$ cat src/rtl/rram_write_verify_ctrl_if.sv
// Request/response handshake bundle between the array sequencer (master)
// and the RRAM write-verify controller (slave).
interface rram_write_verify_ctrl_if;
  logic req_valid;
  logic req_ready;
  logic req_op;
  logic rsp_valid;
  logic rsp_ready;
  logic rsp_ok;

  modport master (
    output req_valid, req_op, rsp_ready,
    input  req_ready, rsp_valid, rsp_ok
  );

  modport slave (
    input  req_valid, req_op, rsp_ready,
    output req_ready, rsp_valid, rsp_ok
  );
endinterface

$ cat src/rtl/rram_write_verify_ctrl.sv
// Write-verify controller for one RRAM cell: ramped SET/RESET pulses with a verify read after each.
// Optional macro RRAM_WV_PULSE_CNT_EN exports the per-request pulse count as rsp_pulses.
module rram_write_verify_ctrl #(
  parameter int unsigned DAC_W      = 6,
  parameter int unsigned PULSE_CYC  = 10,
  parameter int unsigned SETTLE_CYC = 4,
  parameter int unsigned READ_CYC   = 2,
  parameter int unsigned MAX_PULSES = 8,
  parameter int unsigned VSTART_SET = 20,
  parameter int unsigned VSTART_RST = 24,
  parameter int unsigned VSTEP      = 3,
  parameter int unsigned VMAX       = 40
) (
  input  logic                    clk,
  input  logic                    rst,
  rram_write_verify_ctrl_if.slave bus,
  output logic                    set_pulse,
  output logic                    reset_pulse,
  output logic [DAC_W-1:0]        vamp,
  output logic                    read_en,
  input  logic                    sense_lrs
`ifdef RRAM_WV_PULSE_CNT_EN
  ,
  output logic [$clog2(MAX_PULSES+1)-1:0] rsp_pulses
`endif
);
  localparam int unsigned CW   = $clog2(MAX_PULSES + 1);
  localparam int unsigned TMAX = (PULSE_CYC > SETTLE_CYC)
                               ? ((PULSE_CYC > READ_CYC) ? PULSE_CYC : READ_CYC)
                               : ((SETTLE_CYC > READ_CYC) ? SETTLE_CYC : READ_CYC);
  localparam int unsigned TW   = $clog2(TMAX + 1);

  localparam logic [TW-1:0]    PULSE_LAST  = TW'(PULSE_CYC - 1);
  localparam logic [TW-1:0]    SETTLE_LAST = TW'(SETTLE_CYC - 1);
  localparam logic [TW-1:0]    READ_LAST   = TW'(READ_CYC - 1);
  localparam logic [CW-1:0]    CNT_MAX     = CW'(MAX_PULSES);
  localparam logic [DAC_W-1:0] AMP_SET     = DAC_W'(VSTART_SET);
  localparam logic [DAC_W-1:0] AMP_RST     = DAC_W'(VSTART_RST);
  localparam logic [DAC_W:0]   STEP_W      = (DAC_W + 1)'(VSTEP);
  localparam logic [DAC_W:0]   VMAX_W      = (DAC_W + 1)'(VMAX);

  typedef enum logic [2:0] {IDLE, READ, PULSE, SETTLE, DONE} state_t;

  state_t           state, state_n;
  logic [TW-1:0]    timer, timer_n;
  logic [DAC_W-1:0] amp, amp_n;
  logic [CW-1:0]    cnt, cnt_n;
  logic             op, op_n;
  logic             ok, ok_n;
  logic             ready, rsp_v, rsp_ok_r;
  logic [DAC_W:0]   amp_sum;
  logic             hit;

  assign bus.req_ready = ready;
  assign bus.rsp_valid = rsp_v;
  assign bus.rsp_ok    = rsp_ok_r;
`ifdef RRAM_WV_PULSE_CNT_EN
  assign rsp_pulses    = cnt;
`endif

  always_comb begin
    state_n = state;
    timer_n = timer;
    amp_n   = amp;
    cnt_n   = cnt;
    op_n    = op;
    ok_n    = ok;
    amp_sum = {1'b0, amp} + STEP_W;
    hit     = op ? sense_lrs : !sense_lrs;
    case (state)
      IDLE: begin
        if (bus.req_valid && ready) begin
          op_n    = bus.req_op;
          amp_n   = bus.req_op ? AMP_SET : AMP_RST;
          cnt_n   = '0;
          timer_n = '0;
          ok_n    = 1'b0;
          state_n = READ;
        end
      end
      READ: begin
        if (timer == READ_LAST) begin
          timer_n = '0;
          // A hit on the final verify read still counts as success.
          if (hit) begin
            ok_n    = 1'b1;
            state_n = DONE;
          end else if (cnt == CNT_MAX) begin
            ok_n    = 1'b0;
            state_n = DONE;
          end else begin
            state_n = PULSE;
          end
        end else begin
          timer_n = timer + 1'b1;
        end
      end
      PULSE: begin
        if (timer == PULSE_LAST) begin
          timer_n = '0;
          cnt_n   = cnt + 1'b1;
          amp_n   = (amp_sum > VMAX_W) ? VMAX_W[DAC_W-1:0] : amp_sum[DAC_W-1:0];
          state_n = SETTLE;
        end else begin
          timer_n = timer + 1'b1;
        end
      end
      SETTLE: begin
        if (timer == SETTLE_LAST) begin
          timer_n = '0;
          state_n = READ;
        end else begin
          timer_n = timer + 1'b1;
        end
      end
      DONE: begin
        if (bus.rsp_ready && rsp_v) state_n = IDLE;
      end
      default: state_n = IDLE;
    endcase
  end

  // Outputs are registered from the next-state decode so they align with the state they describe.
  always_ff @(posedge clk or posedge rst) begin
    if (rst) begin
      state       <= IDLE;
      timer       <= '0;
      amp         <= '0;
      cnt         <= '0;
      op          <= 1'b0;
      ok          <= 1'b0;
      ready       <= 1'b0;
      rsp_v       <= 1'b0;
      rsp_ok_r    <= 1'b0;
      set_pulse   <= 1'b0;
      reset_pulse <= 1'b0;
      vamp        <= '0;
      read_en     <= 1'b0;
    end else begin
      state       <= state_n;
      timer       <= timer_n;
      amp         <= amp_n;
      cnt         <= cnt_n;
      op          <= op_n;
      ok          <= ok_n;
      ready       <= (state_n == IDLE);
      rsp_v       <= (state_n == DONE);
      rsp_ok_r    <= (state_n == DONE) && ok_n;
      set_pulse   <= (state_n == PULSE) && op_n;
      reset_pulse <= (state_n == PULSE) && !op_n;
      vamp        <= (state_n == PULSE) ? amp_n : '0;
      read_en     <= (state_n == READ);
    end
  end
endmodule

$ cat src/flat_wrapper.sv
// flat-port wrapper written by rule: the top's interface ports become plain ports
module rram_write_verify_ctrl_flat 
#(
  parameter int unsigned DAC_W      = 6,
  parameter int unsigned PULSE_CYC  = 10,
  parameter int unsigned SETTLE_CYC = 4,
  parameter int unsigned READ_CYC   = 2,
  parameter int unsigned MAX_PULSES = 8,
  parameter int unsigned VSTART_SET = 20,
  parameter int unsigned VSTART_RST = 24,
  parameter int unsigned VSTEP      = 3,
  parameter int unsigned VMAX       = 40
)
  (clk, rst, set_pulse, reset_pulse, vamp, read_en, sense_lrs, bus_req_valid, bus_req_op, bus_rsp_ready, bus_req_ready, bus_rsp_valid, bus_rsp_ok);
  rram_write_verify_ctrl_if bus_i ();
  input  logic clk;
  input  logic rst;
  output logic set_pulse;
  output logic reset_pulse;
  output logic [DAC_W-1:0] vamp;
  output logic read_en;
  input  logic sense_lrs;
  input wire logic [$bits(bus_i.req_valid)-1:0] bus_req_valid;
  input wire logic [$bits(bus_i.req_op)-1:0] bus_req_op;
  input wire logic [$bits(bus_i.rsp_ready)-1:0] bus_rsp_ready;
  output wire logic [$bits(bus_i.req_ready)-1:0] bus_req_ready;
  output wire logic [$bits(bus_i.rsp_valid)-1:0] bus_rsp_valid;
  output wire logic [$bits(bus_i.rsp_ok)-1:0] bus_rsp_ok;
  assign bus_i.req_valid = bus_req_valid;
  assign bus_i.req_op = bus_req_op;
  assign bus_i.rsp_ready = bus_rsp_ready;
  assign bus_req_ready = bus_i.req_ready;
  assign bus_rsp_valid = bus_i.rsp_valid;
  assign bus_rsp_ok = bus_i.rsp_ok;
  rram_write_verify_ctrl #(.DAC_W(DAC_W), .PULSE_CYC(PULSE_CYC), .SETTLE_CYC(SETTLE_CYC), .READ_CYC(READ_CYC), .MAX_PULSES(MAX_PULSES), .VSTART_SET(VSTART_SET), .VSTART_RST(VSTART_RST), .VSTEP(VSTEP), .VMAX(VMAX)) u_core (.clk(clk), .rst(rst), .bus(bus_i), .set_pulse(set_pulse), .reset_pulse(reset_pulse), .vamp(vamp), .read_en(read_en), .sense_lrs(sense_lrs));
endmodule
$ cat config.mk
export PLATFORM = ihp-sg13g2
export DESIGN_NAME = rram_write_verify_ctrl_flat
export DESIGN_NICKNAME = d
export VERILOG_FILES = /design/src/rtl/rram_write_verify_ctrl_if.sv /design/src/rtl/rram_write_verify_ctrl.sv /design/src/flat_wrapper.sv
export SDC_FILE = /design/constraint.sdc
export NUM_CORES = 1
export LEC_CHECK = 0
export ABC_AREA = 1
export BUFFER_PORTS_ARGS = -buffer_cell sg13g2_buf_2
export CAP_MARGIN = 20
export CORE_MARGIN = 24
export CORE_UTILIZATION = 51
export CTS_CLUSTER_DIAMETER = 150
export DETAILED_ROUTE_END_ITERATION = 12
export PLACE_DENSITY = 0.77
export SYNTH_ARGS = -nofsm -noshare
export SYNTH_HDL_FRONTEND = slang
export SYNTH_SLANG_ARGS = --single-unit
$ cat constraint.sdc
create_clock -name clk -period 1 [get_ports clk]
set_input_delay 0.1 -clock clk [delete_from_list [all_inputs] [get_ports clk]]
set_output_delay 0.1 -clock clk [all_outputs]
set_load 0.03 [all_outputs]
Word-level counts from Yosys, hierarchy flattened
Index checks and enable logic that the tools add are counted.

Add/subtract/negate cells: 3. Multiply operators: 0. Divide/modulo/power cells: 0. Order comparisons: 1. Eq/ne operators: 13. Shift-type cells: 0. Muxes and demuxes: 29. Bitwise logic cells: 0. Reductions and logical operators: 13.

Operators with widths (count): $mux 4 (6); $mux 6 (4); $mux 3 (7); $pmux 4 s4 (1); $pmux 3 s5 (1); $pmux 6 s2 (1); $eq 3x2->1 const B (3); $add 4x1->4 const B (2); $eq 4x4->1 const B (2); $pmux 4 s2 (1); $add 6x2->7 const B (1); $gt 7x6->1 const B (1); $mux 1 (7); $eq 3x1->1 const B (2); $eq 3x3->1 const B (2); $logic_not 3->1 (2); $logic_and 1x1->1 (5); $eq 4x1->1 const B (1); $eq 4x2->1 const B (1); $ne 2x1->1 const B (2); $reduce_bool 4->1 (1); $reduce_and 3->1 (1); $logic_not 1->1 (2); $pmux 1 s2 (1); other kinds (2) (2).

Register bits: 31. Latch bits: 0. Bits in writable memories: 0. Bits in read-only memories: 0. Input port bits: 6. Output and inout bits: 12. Logic and storage cells: 72. Memories kept: 0.

Logic depth before layout (Yosys ltp)
Gate-level depths: netlist (run 1).

Depth after elaboration: 7. Depth in mapped cells: 9.

Worst setup path before layout (run 1)
Ideal clock, no wire load.

Path kind: register to register. From: reg u_core.rsp_v (netlist: u_core.bus.rsp_valid). To: reg u_core.vamp[0]. Library setup time: 126 ps. Arrival: 971 ps. Slack: -98 ps. Stages on the path, launching flop included: 7. Path buffers: 0. Period minus slack after synthesis: 1098 ps. Cells stage by stage: dfrbpq_1 nor3_1 nor2b_2 inv_1 a21oi_1 nand3_1 a21oi_1.

Cells in the longest elaborated chain, start to end: 5.

Ends and longest elaborated chain: from (decl) (line rram_write_verify_ctrl.sv:50) `logic ready, rsp_v, rsp_ok_r;`; from (signal assigned) (line rram_write_verify_ctrl.sv:147) `rsp_v <= (state_n == DONE);`; $logic_and 1x1->1 (line rram_write_verify_ctrl.sv:117) `if (bus.rsp_ready && rsp_v) state_n = IDLE;`; $mux 3 (line rram_write_verify_ctrl.sv:117); $pmux 3 s5 (line rram_write_verify_ctrl.sv:70) `case (state)`; $eq 3x2->1 (line rram_write_verify_ctrl.sv:151) `vamp <= (state_n == PULSE) ? amp_n : '0;`; $mux 6 (line rram_write_verify_ctrl.sv:151); to (signal assigned) (line rram_write_verify_ctrl.sv:151); to (decl) (line rram_write_verify_ctrl.sv:19) `output logic [DAC_W-1:0] vamp,`.

Every way passes these cells. A chain may end at the register's enable or synchronous reset.

Worst setup path after layout (run 1)
From: reg u_core.state[1]. To: reg u_core.vamp[3].

Cells in the longest elaborated chain, start to end: 4.

Ends and longest elaborated chain: from (decl) (line rram_write_verify_ctrl.sv:44) `state_t state, state_n;`; from (signal assigned) (line rram_write_verify_ctrl.sv:140) `state <= state_n;`; $eq 3x3->1, or another cell as far along (line rram_write_verify_ctrl.sv:70); $pmux 3 s5 (line rram_write_verify_ctrl.sv:70); $eq 3x2->1 (line rram_write_verify_ctrl.sv:151); $mux 6 (*) (line rram_write_verify_ctrl.sv:151).

Every way passes the cells marked *; elsewhere a longest branch is shown, timed or not.

==> reports/metrics.csv, run 1 <==
stage,metric,value,unit
critical_path,max_stage_delay,0.19,ns
critical_path,slowest_stage,dfrbpq_2,
power,powerDensity,1440,nW/µm²
yosys,synth-seq-area-share,58.1,%
sta,min_period_over_period,106,%
final_layout,n_fill_cell,204,
die,io_pins,18,
outcome,violations,setup timing,
drt,vias,1315,
yosys,synthTopCellsByArea,"dfrbpq_1, a21oi_1, nand2_1",
grt,grtUsageTotal,5.31,%
critical_path,crit_type,flip-flop to flip-flop,
final_layout,drive_gt1_share,31.8,%
yosys,syn-num-nets,168,
die,tapCellCount,0,
place,placed_cells,216,
place,gp_routability_congestion,0.492,
final_layout,diodes,0,
final_layout,syn2layout_area_growth,32.9,%
power,irDropWorstVdd,13.4,mV
critical_path,reg2reg_depth,7,
drt,dr_wl_metal4,97,µm
drt,routedWlPerCell,20.9,µm
final_layout,multiInputGateArea,994,µm²
sta,setup_ws,-0.0553,ns
final_layout,seq_area,1480,µm²
outcome,outcome,"finished, violations left",
clock_tree,numCtsBuffers,9,
drt,post-route-drc-count,0,
drt,drt_wl_total,5060,µm
sta,drv_fanout,0,
drt,top_layer,Metal4,
grt,grt_pass1_vias,1353,
sta,final.setup_skew,0.00726,ns
sta,tightest_slew,0.228,ns
die,die_area,14000,µm²
clock_tree,clk_pin_slew,0.04,ns
critical_path,critical_path_required,1.09,ns
critical_path,critPathMaxFanout,4,
critical_path,r2r_start,u_core.state[1]$_DFF_PP0_,
die,rows,17,
flow_run,max-cap-violations,0,
critical_path,r2r-end,u_core.vamp[3]$_DFF_PP0_,
drt,drt-initial-drc-count,119,
power,total_power,4820,µW
final_layout,instances_no_fill,242,
critical_path,end_kind,flip-flop,
yosys,synth_largest_area_cell,dfrbpq_1,
clock_tree,cts_buffer_depth,2,
yosys,synthCells,162,
drt,vias_per_cell,5.43,
critical_path,worstPathArrival,1.15,ns
final_layout,fin_nets,244,
drt,wl_metal2,3080,µm
yosys,ys_ff_latch,30,
place,place_hpwl,3640,µm
final_layout,finalCoreUtilization,74.6,%
yosys,synth_most_common_cell,dfrbpq_1,
sta,max_freq,948,MHz
critical_path,cp-startpoint,u_core.state[1]$_DFF_PP0_,
die,initial_core_util,56.2,%
drt,antenna_left,0,
clock_tree,cts_root_buf,buf_4,
clock_tree,hold_buffers,0,
die,die_y,118,µm
sta,fin_crit,1.06,ns
sta,drv_slew,0,
grt,grt_first_pass_wirelength,8190,µm
clock_tree,cts.sinks,30,
yosys,synth_top_area_share,58.1,%
sta,setup_viol,15,
place,portBuffers,17,
drt,drt_pass1_iterations,4,
yosys,ys.warnings.count,1,
die,core,4500,µm²
worst_hold_path,min_path_type,input port to flip-flop,
worst_hold_path,hold-path-endpoint,u_core.bus.rsp_ok$_DFF_PP0_,
die,fp.dieW,118,µm
sta,fin_tns_setup,-0.501,ns
yosys,synthFlopType,dfrbpq_1,
grt,antenna_found_initial,0,
worst_hold_path,holdCritStartpoint,bus_rsp_ready,
yosys,synth.distinct_cells,19,
power,p_leak,0.0932,µW
grt,grt_max_degree,9,
critical_path,crit_chain,inv_1 > nor3_2 > nor2b_2 > nor2_2 > buf_4 > a22oi_1 > a21oi_2,
grt,overflow,0,
sta,slew_headroom,90.9,%
clock_tree,cts_tree,built,
critical_path,r2r_slack,-0.06,ns
critical_path,critical_path.startpoint_type,flip-flop,
sta,hold_violations,0,
worst_hold_path,min_path_cells,4,
clock_tree,worstSkewPairLatency,0.22,ns
yosys,avgSynthCellArea,15.6,µm²
sta,grt_setup_unrepaired,true,
yosys,synth_area,2530,µm²
sta,holdWs,0.136,ns
drt,metal3_length,1890,µm
clock_tree,htreeDepth,3,
yosys,ys_top_cells_by_count,"dfrbpq_1, inv_1, nand2_1",
placed cells by master, fill, tap and decap left out, drive strengths merged:
| cell | synthesis | final |
|---|---|---|
| nor3 | 7 | 7 |
| nand2b | 5 | 5 |
| a21oi | 20 | 20 |
| nand2 | 26 | 26 |
| xnor2 | 2 | 2 |
| inv | 28 | 30 |
| o21ai | 10 | 10 |
| dfrbpq | 30 | 30 |
| and2 | 1 | 1 |
| xor2 | 1 | 1 |
| nor2 | 17 | 17 |
| buf | 0 | 78 |
| a22oi | 1 | 1 |
| nor2b | 4 | 4 |
| nand4 | 1 | 1 |
| nand3 | 9 | 9 |
metrics by stage:
| step | instance area [µm²] | setup slack (ns) |
|---|---|---|
| 2_1_floorplan | 2540 | -0.00478 |
| 3_3_place_gp | 2990 | -0.0239 |
| 3_5_place_dp | 2990 | -0.0716 |
| 4_1_cts | 3250 | -0.0450 |
| 5_1_grt | 3360 | -0.144 |
| 6_report | 3360 | -0.0553 |
how the worst max path moves through the flow:
stage | end | slack (ns) | cells past startpoint
final | u_core.vamp[3]$_DFF_PP0_ | -0.06 | 7
after global routing | u_core.vamp[0]$_DFF_PP0_ | -0.14 | 9
after CTS | u_core.vamp[0]$_DFF_PP0_ | -0.05 | 9
after detailed placement | u_core.vamp[2]$_DFF_PP0_ | -0.07 | 8
after global placement | u_core.vamp[3]$_DFF_PP0_ | -0.02 | 8
after floorplan | u_core.vamp[0]$_DFF_PP0_ | -0.005 | 8
worst max-delay path, delay by kind of cell, from the launching register on:
| kind | cells | cell delay (ns) |
|---|---|---|
| AO/OA/AOI/OAI | 2 | 0.21 |
| buffers and inverters | 2 | 0.15 |
| flip-flops | 1 | 0.19 |
| AND/OR/NAND/NOR | 3 | 0.39 |
area by class of cell:
| class | count | share of cell area, % |
|---|---|---|
| Clock inverter | 2 | 0.324 |
| Sequential cell | 30 | 44.0 |
| Timing Repair Buffer | 65 | 16.4 |
| Multi-Input combinational cell | 104 | 29.6 |
| Clock buffer | 13 | 4.75 |
| Inverter | 28 | 5.02 |
flip-flops by register name, summed over array words and instances, names as in the netlist, 2 cells and up:
register,flops
u_core.amp,6
u_core.vamp,6
u_core.cnt,4
u_core.timer,4
u_core.state,2
where the power goes:
group,internal [µW],switching [µW]
Clock,379,299
Sequential,2220,146
Combinational,745,1030
Total,3350,1480
per-layer routing:
layer   global-route usage, %  vias up
Metal1                      -      696
Metal5                      0        -
Metal3                   7.55       25
Metal2                   14.4      594
Metal4                  0.100        0
logic make-up after synthesis:
kind of cell	Yosys count	synth area share (%)
simple gates	70	22.8
compound gates	31	11.2
flops	30	58.1
buf+inv	28	6.17
xor+xnor	3	1.72
what timing repair did:
item / in CTS / in global routing
pin swaps: 5 / 8
setup endpoints to repair: 16 / 28
setup buffers: 3 / 8
resized for setup: 14 / 18
Power figures use the tool's default switching activity.
==> inputs of run 2 (changes only) <==
SETUP_SLACK_MARGIN = 0.3   (was unset)
TNS_END_PERCENT = 5   (was unset)
==> reports/metrics.csv, run 2 (synthesis results as in run 1) <==
stage,metric,value,unit
critical_path,critical_path_required,1.10,ns
die,io_pins,18,
drt,vias_per_cell,5.47,
critical_path,r2r_slack,-0.03,ns
clock_tree,cts.sinks,30,
final_layout,finalCoreUtilization,73.1,%
place,place_hpwl,3640,µm
outcome,outcome,"finished, violations left",
critical_path,path_buf_inv,3,
worst_hold_path,hold-path-endpoint,u_core.bus.rsp_ok$_DFF_PP0_,
final_layout,drive_gt1_share,30.5,%
outcome,violations,setup timing,
drt,routedWlPerCell,20.6,µm
final_layout,syn2layout_area_growth,30.1,%
critical_path,r2r-end,u_core.vamp[0]$_DFF_PP0_,
power,p_leak,0.0947,µW
final_layout,fin_nets,235,
place,placed_cells,216,
sta,fin_crit,1.03,ns
grt,overflow,0,
clock_tree,cts_buffer_depth,2,
sta,max_freq,966,MHz
clock_tree,worstSkewPairLatency,0.22,ns
power,irDropWorstVdd,16.2,mV
critical_path,worstPathArrival,1.13,ns
clock_tree,hold_buffers,0,
die,die_area,14000,µm²
worst_hold_path,min_path_type,input port to flip-flop,
critical_path,critical_path.startpoint_type,flip-flop,
power,powerDensity,1430,nW/µm²
grt,grtUsageTotal,5.25,%
flow_run,max-cap-violations,0,
final_layout,instances_no_fill,233,
final_layout,final_common_cell,buf_1,
worst_hold_path,holdCritStartpoint,bus_rsp_ready,
critical_path,crit_chain,inv_2 > nor2_2 > nand3_1 > nor2_2 > inv_1 > o21ai_1 > nand2_2 > buf_4 > a21oi_1,
critical_path,critPathTopFamily,simple AND/OR/NAND/NOR gates,
critical_path,end_kind,flip-flop,
sta,tightest_slew,0.235,ns
drt,drt_pass1_iterations,4,
grt,grt_max_degree,9,
sta,drv_fanout,0,
place,portBuffers,17,
clock_tree,numCtsBuffers,9,
sta,final.setup_skew,0.00795,ns
sta,hold_violations,0,
clock_tree,cts_tree,built,
final_layout,layout_common_cells,"buf_1, dfrbpq_1, inv_1, nand2_1, buf_2",
critical_path,crit_type,flip-flop to flip-flop,
sta,slew_headroom,90.6,%
drt,antenna_left,0,
worst_hold_path,min_path_cells,4,
grt,grt_first_pass_wirelength,8090,µm
die,fp.dieW,118,µm
sta,min_period_over_period,103,%
drt,drt-initial-drc-count,92,
clock_tree,clk_pin_slew,0.04,ns
grt,grt_pass1_vias,1347,
clock_tree,htreeDepth,3,
final_layout,diodes,0,
place,gp_routability_congestion,0.492,
die,initial_core_util,56.2,%
final_layout,largestRegisters,"u_core.amp x6, u_core.vamp x6",
place,placed_area,2990,µm²
critical_path,max_stage_delay,0.19,ns
die,tapCellCount,0,
critical_path,crit_top_cell,nor2_2,
die,rows,17,
drt,post-route-drc-count,0,
clock_tree,cts_root_buf,buf_4,
die,core,4500,µm²
final_layout,fin_area,3290,µm²
critical_path,reg2reg_depth,9,
critical_path,r2r_start,u_core.timer[0]$_DFFE_PP0P_,
critical_path,slowest_stage,dfrbpq_2,
critical_path,critPathMaxFanout,5,
power,total_power,4700,µW
sta,setup_ws,-0.0349,ns
drt,drt_wl_total,4810,µm
drt,vias,1275,
die,die_y,118,µm
sta,drv_slew,0,
grt,antenna_found_initial,0,
sta,setup_viol,10,
sta,grt_setup_unrepaired,true,
-- run 2: worst reg2reg max path, delay by kind of cell (launching register included) --
kind                   cells  stage delay [ns]
AND/OR/NAND/NOR            4             0.36
buffers and inverters      3             0.17
flip-flops                 1             0.19
AO/OA/AOI/OAI              2             0.20
-- run 2: final cells by class --
type	instances	area [µm²]
timing repair buffer	56	481
clock buffer	13	160
clock inverter	2	10.9
sequential	30	1480
fill	216	1210
multi-input combinational	104	996
inverter	28	167
-- run 2: how the worst max path moves through the flow --
| stage | cells after the start | to | start |
|---|---|---|---|
| CTS | 9 | u_core.vamp[0]$_DFF_PP0_ | u_core.timer[0]$_DFFE_PP0P_ |
| global placement | 8 | u_core.vamp[3]$_DFF_PP0_ | u_core.timer[0]$_DFFE_PP0P_ |
| global route | 9 | u_core.vamp[0]$_DFF_PP0_ | u_core.timer[0]$_DFFE_PP0P_ |
| floorplan | 8 | u_core.vamp[0]$_DFF_PP0_ | u_core.timer[0]$_DFFE_PP0P_ |
| detailed placement | 8 | u_core.vamp[2]$_DFF_PP0_ | u_core.timer[0]$_DFFE_PP0P_ |
| finish | 9 | u_core.vamp[0]$_DFF_PP0_ | u_core.timer[0]$_DFFE_PP0P_ |
-- run 2: routing by layer --
metal | routed length, µm | up-vias | track usage (%)
Metal1 | - | 680 | -
Metal4 | 139 | 0 | 0.100
Metal3 | 1840 | 31 | 7.55
Metal5 | 0 | - | 0
Metal2 | 2830 | 564 | 14.1
-- run 2: per-stage QoR --
step           setup slack (ns)  setup TNS [ns]  hold slack, ns
2_1_floorplan          -0.00478         -0.0239           0.244
3_3_place_gp            -0.0239          -0.102           0.284
3_5_place_dp            -0.0716          -0.500           0.291
4_1_cts                 -0.0416          -0.314           0.117
5_1_grt                  -0.144           -2.27           0.141
6_report                -0.0349          -0.256           0.145
-- run 2: where the power goes --
part / internal, µW / switching [µW]
clock: 379 / 293
combinational: 686 / 974
sequential: 2220 / 147
-- run 2: timing repair --
action / 4_1_cts / 5_1_grt
setup endpoints to repair: 30 / 31
endpoints found under the hold margin: 0 / 0
setup buffers: 2 / 0
gates resized for setup: 21 / 6
pin swaps: 9 / 3
==> inputs of run 3 (changes only) <==
ABC_AREA = unset   (was 1)
CORE_UTILIZATION = 61   (was 51)
PLACE_DENSITY = 0.85   (was 0.77)
SETUP_SLACK_MARGIN = 0.02   (was 0.3)
clock period = 1.3 ns   (was 1 ns; I/O delays follow)
==> reports/metrics.csv, run 3 <==
stage,metric,value,unit
final_layout,largestRegisters,"u_core.amp x6, u_core.vamp x6",
sta,tightest_slew,0.230,ns
drt,drt_wl_total,4780,µm
die,tapCellCount,0,
yosys,synth_compound_area_share,12.4,%
yosys,synthCells,160,
die,rows,17,
place,place_hpwl,3800,µm
sta,grt_setup_unrepaired,false,
yosys,synth.distinct_cells,29,
yosys,ys_ff_latch,30,
final_layout,finalCoreUtilization,70.5,%
grt,grt_pass1_vias,1263,
sta,setup_viol,0,
power,irDropWorstVdd,7.87,mV
critical_path,end_kind,flip-flop,
clock_tree,hold_buffers,0,
yosys,synthTopCellsByArea,"dfrbpq_1, and2_1, o21ai_1",
die,initial_core_util,63.8,%
clock_tree,cts_tree,built,
yosys,ys_top_cells_by_count,"dfrbpq_1, and2_1, o21ai_1",
critical_path,critical_path_required,1.41,ns
yosys,synth_top_area_share,53.7,%
final_layout,layout_common_cells,"dfrbpq_1, buf_2, o21ai_1, and2_1, buf_1",
yosys,synth_most_common_cell,dfrbpq_1,
yosys,syn-num-nets,166,
sta,drv_fanout,0,
drt,vias,1296,
clock_tree,cts_buffer_depth,2,
power,p_leak,0.0943,µW
sta,min_period_over_period,89.8,%
outcome,outcome,completed,
die,io_pins,18,
yosys,synth_mux_area_share,0.664,%
yosys,synthFlopType,dfrbpq_1,
flow_run,max-cap-violations,0,
critical_path,critical_path.startpoint_type,flip-flop,
critical_path,crit_chain,buf_1 > and3_1 > nand2_1 > a221oi_1 > buf_2 > and2_1,
die,core,4290,µm²
drt,drt-initial-drc-count,137,
yosys,avgSynthCellArea,17.1,µm²
place,portBuffers,17,
yosys,yosys.area_share.xor_xnor,1.06,%
sta,fin_crit,1.17,ns
final_layout,diodes,0,
die,die_area,13200,µm²
critical_path,path_buf_inv,2,
clock_tree,clk_pin_slew,0.05,ns
sta,fin_tns_setup,0,ns
critical_path,critPathTopFamily,simple AND/OR/NAND/NOR gates,
sta,max_freq,857,MHz
critical_path,worstPathArrival,1.28,ns
drt,post-route-drc-count,0,
final_layout,drive_gt1_share,17.3,%
clock_tree,cts_root_buf,buf_2,
clock_tree,cts.sinks,30,
critical_path,slowest_stage,dfrbpq_1,
yosys,synth-seq-area-share,53.7,%
final_layout,final_common_cell,dfrbpq_1,
clock_tree,htreeDepth,3,
sta,slew_headroom,90.8,%
sta,final.setup_skew,0.00936,ns
clock_tree,postCtsSetupBuffers,0,
clock_tree,worstSkewPairLatency,0.23,ns
place,gp_routability_congestion,0.493,
die,die_y,115,µm
yosys,synth-simple-area-share,28.4,%
yosys,ys.warnings.count,1,
final_layout,syn2layout_area_growth,10.6,%
grt,grt_max_degree,9,
drt,antenna_left,0,
drt,routedWlPerCell,24.4,µm
yosys,synth_area,2730,µm²
clock_tree,post_cts_resized,0,
drt,vias_per_cell,6.61,
grt,grtUsageTotal,5.62,%
critical_path,crit_type,flip-flop to flip-flop,
grt,grt_first_pass_wirelength,7800,µm
critical_path,r2r_slack,0.13,ns
grt,overflow,0,
final_layout,fin_nets,202,
power,powerDensity,1140,nW/µm²
sta,hold_violations,0,
yosys,synth_comb_area_leader,simple AND/OR/NAND/NOR gates,
critical_path,critPathMaxFanout,8,
clock_tree,numCtsBuffers,9,
yosys,synth_largest_area_cell,dfrbpq_1,
worst_hold_path,min_path_type,input port to flip-flop,
die,fp.dieW,115,µm
sta,drv_slew,0,
grt,antenna_found_initial,0,
critical_path,max_stage_delay,0.26,ns
drt,drt_pass1_iterations,4,
[run 3: where the power goes]
part	internal (µW)	switching (µW)	total, µW
Sequential	1740	192	1940
Combinational	483	702	1180
Clock	140	198	338
[run 3: cells by family after synthesis]
family,Yosys count
buffers and inverters,12
DFF,30
muxes,1
AOI/OAI and AO/OA,33
and+or+nand+nor,82
xor gates and xnor gates,2
[run 3: cell type report]
| cell class | count | area [µm²] |
|---|---|---|
| Sequential cell | 30 | 1470 |
| Fill cell | 202 | 1260 |
| Multi-Input combinational cell | 118 | 1170 |
| Timing Repair Buffer | 31 | 259 |
| Clock buffer | 9 | 81.6 |
| Inverter | 6 | 32.7 |
| Clock inverter | 2 | 10.9 |
[run 3: metal layers]
layer	wire (µm)	track usage [%]	vias to the layer above	share of wire (%)
Metal5	2	0	-	0.042
Metal4	218	0.148	2	4.6
Metal3	1920	8.16	52	40
Metal2	2640	15.0	590	55
Metal1	-	-	652	-
[run 3: final timing paths]
kind,to,cells after the start,from
worst max-delay path,u_core.vamp[0]$_DFF_PP0_,6,u_core.state[0]$_DFF_PP0_
worst min-delay path,u_core.amp[2]$_DFF_PP0_,3,bus_req_op
worst max register to register,u_core.vamp[0]$_DFF_PP0_,6,u_core.state[0]$_DFF_PP0_
worst min register to register,u_core.cnt[3]$_DFFE_PP0P_,2,u_core.cnt[3]$_DFFE_PP0P_
max in group asynchronous,u_core.amp[0]$_DFF_PP0_,4,rst
min in group asynchronous,u_core.bus.rsp_ok$_DFF_PP0_,2,rst
[run 3: worst reg2reg max path, stage by stage, from the launching register on]
cell,delay (ns)
dfrbpq_1,0.26
buf_1,0.16
and3_1,0.17
nand2_1,0.09
a221oi_1,0.13
buf_2,0.14
and2_1,0.10
[run 3: stage by stage]
step / instance area (µm²) / hold slack [ns] / setup WS (ns) / std cells / power (µW)
after floorplan: 2730 / 0.268 / 0.124 / 160 / 2800
after global placement: 2920 / 0.296 / 0.169 / 185 / 3050
after detailed placement: 2920 / 0.308 / 0.0805 / 185 / 3120
after CTS: 3010 / 0.123 / 0.0362 / 196 / 3450
after global routing: 3020 / 0.112 / 0.0318 / 196 / 3670
final: 3020 / 0.136 / 0.133 / 196 / 3460
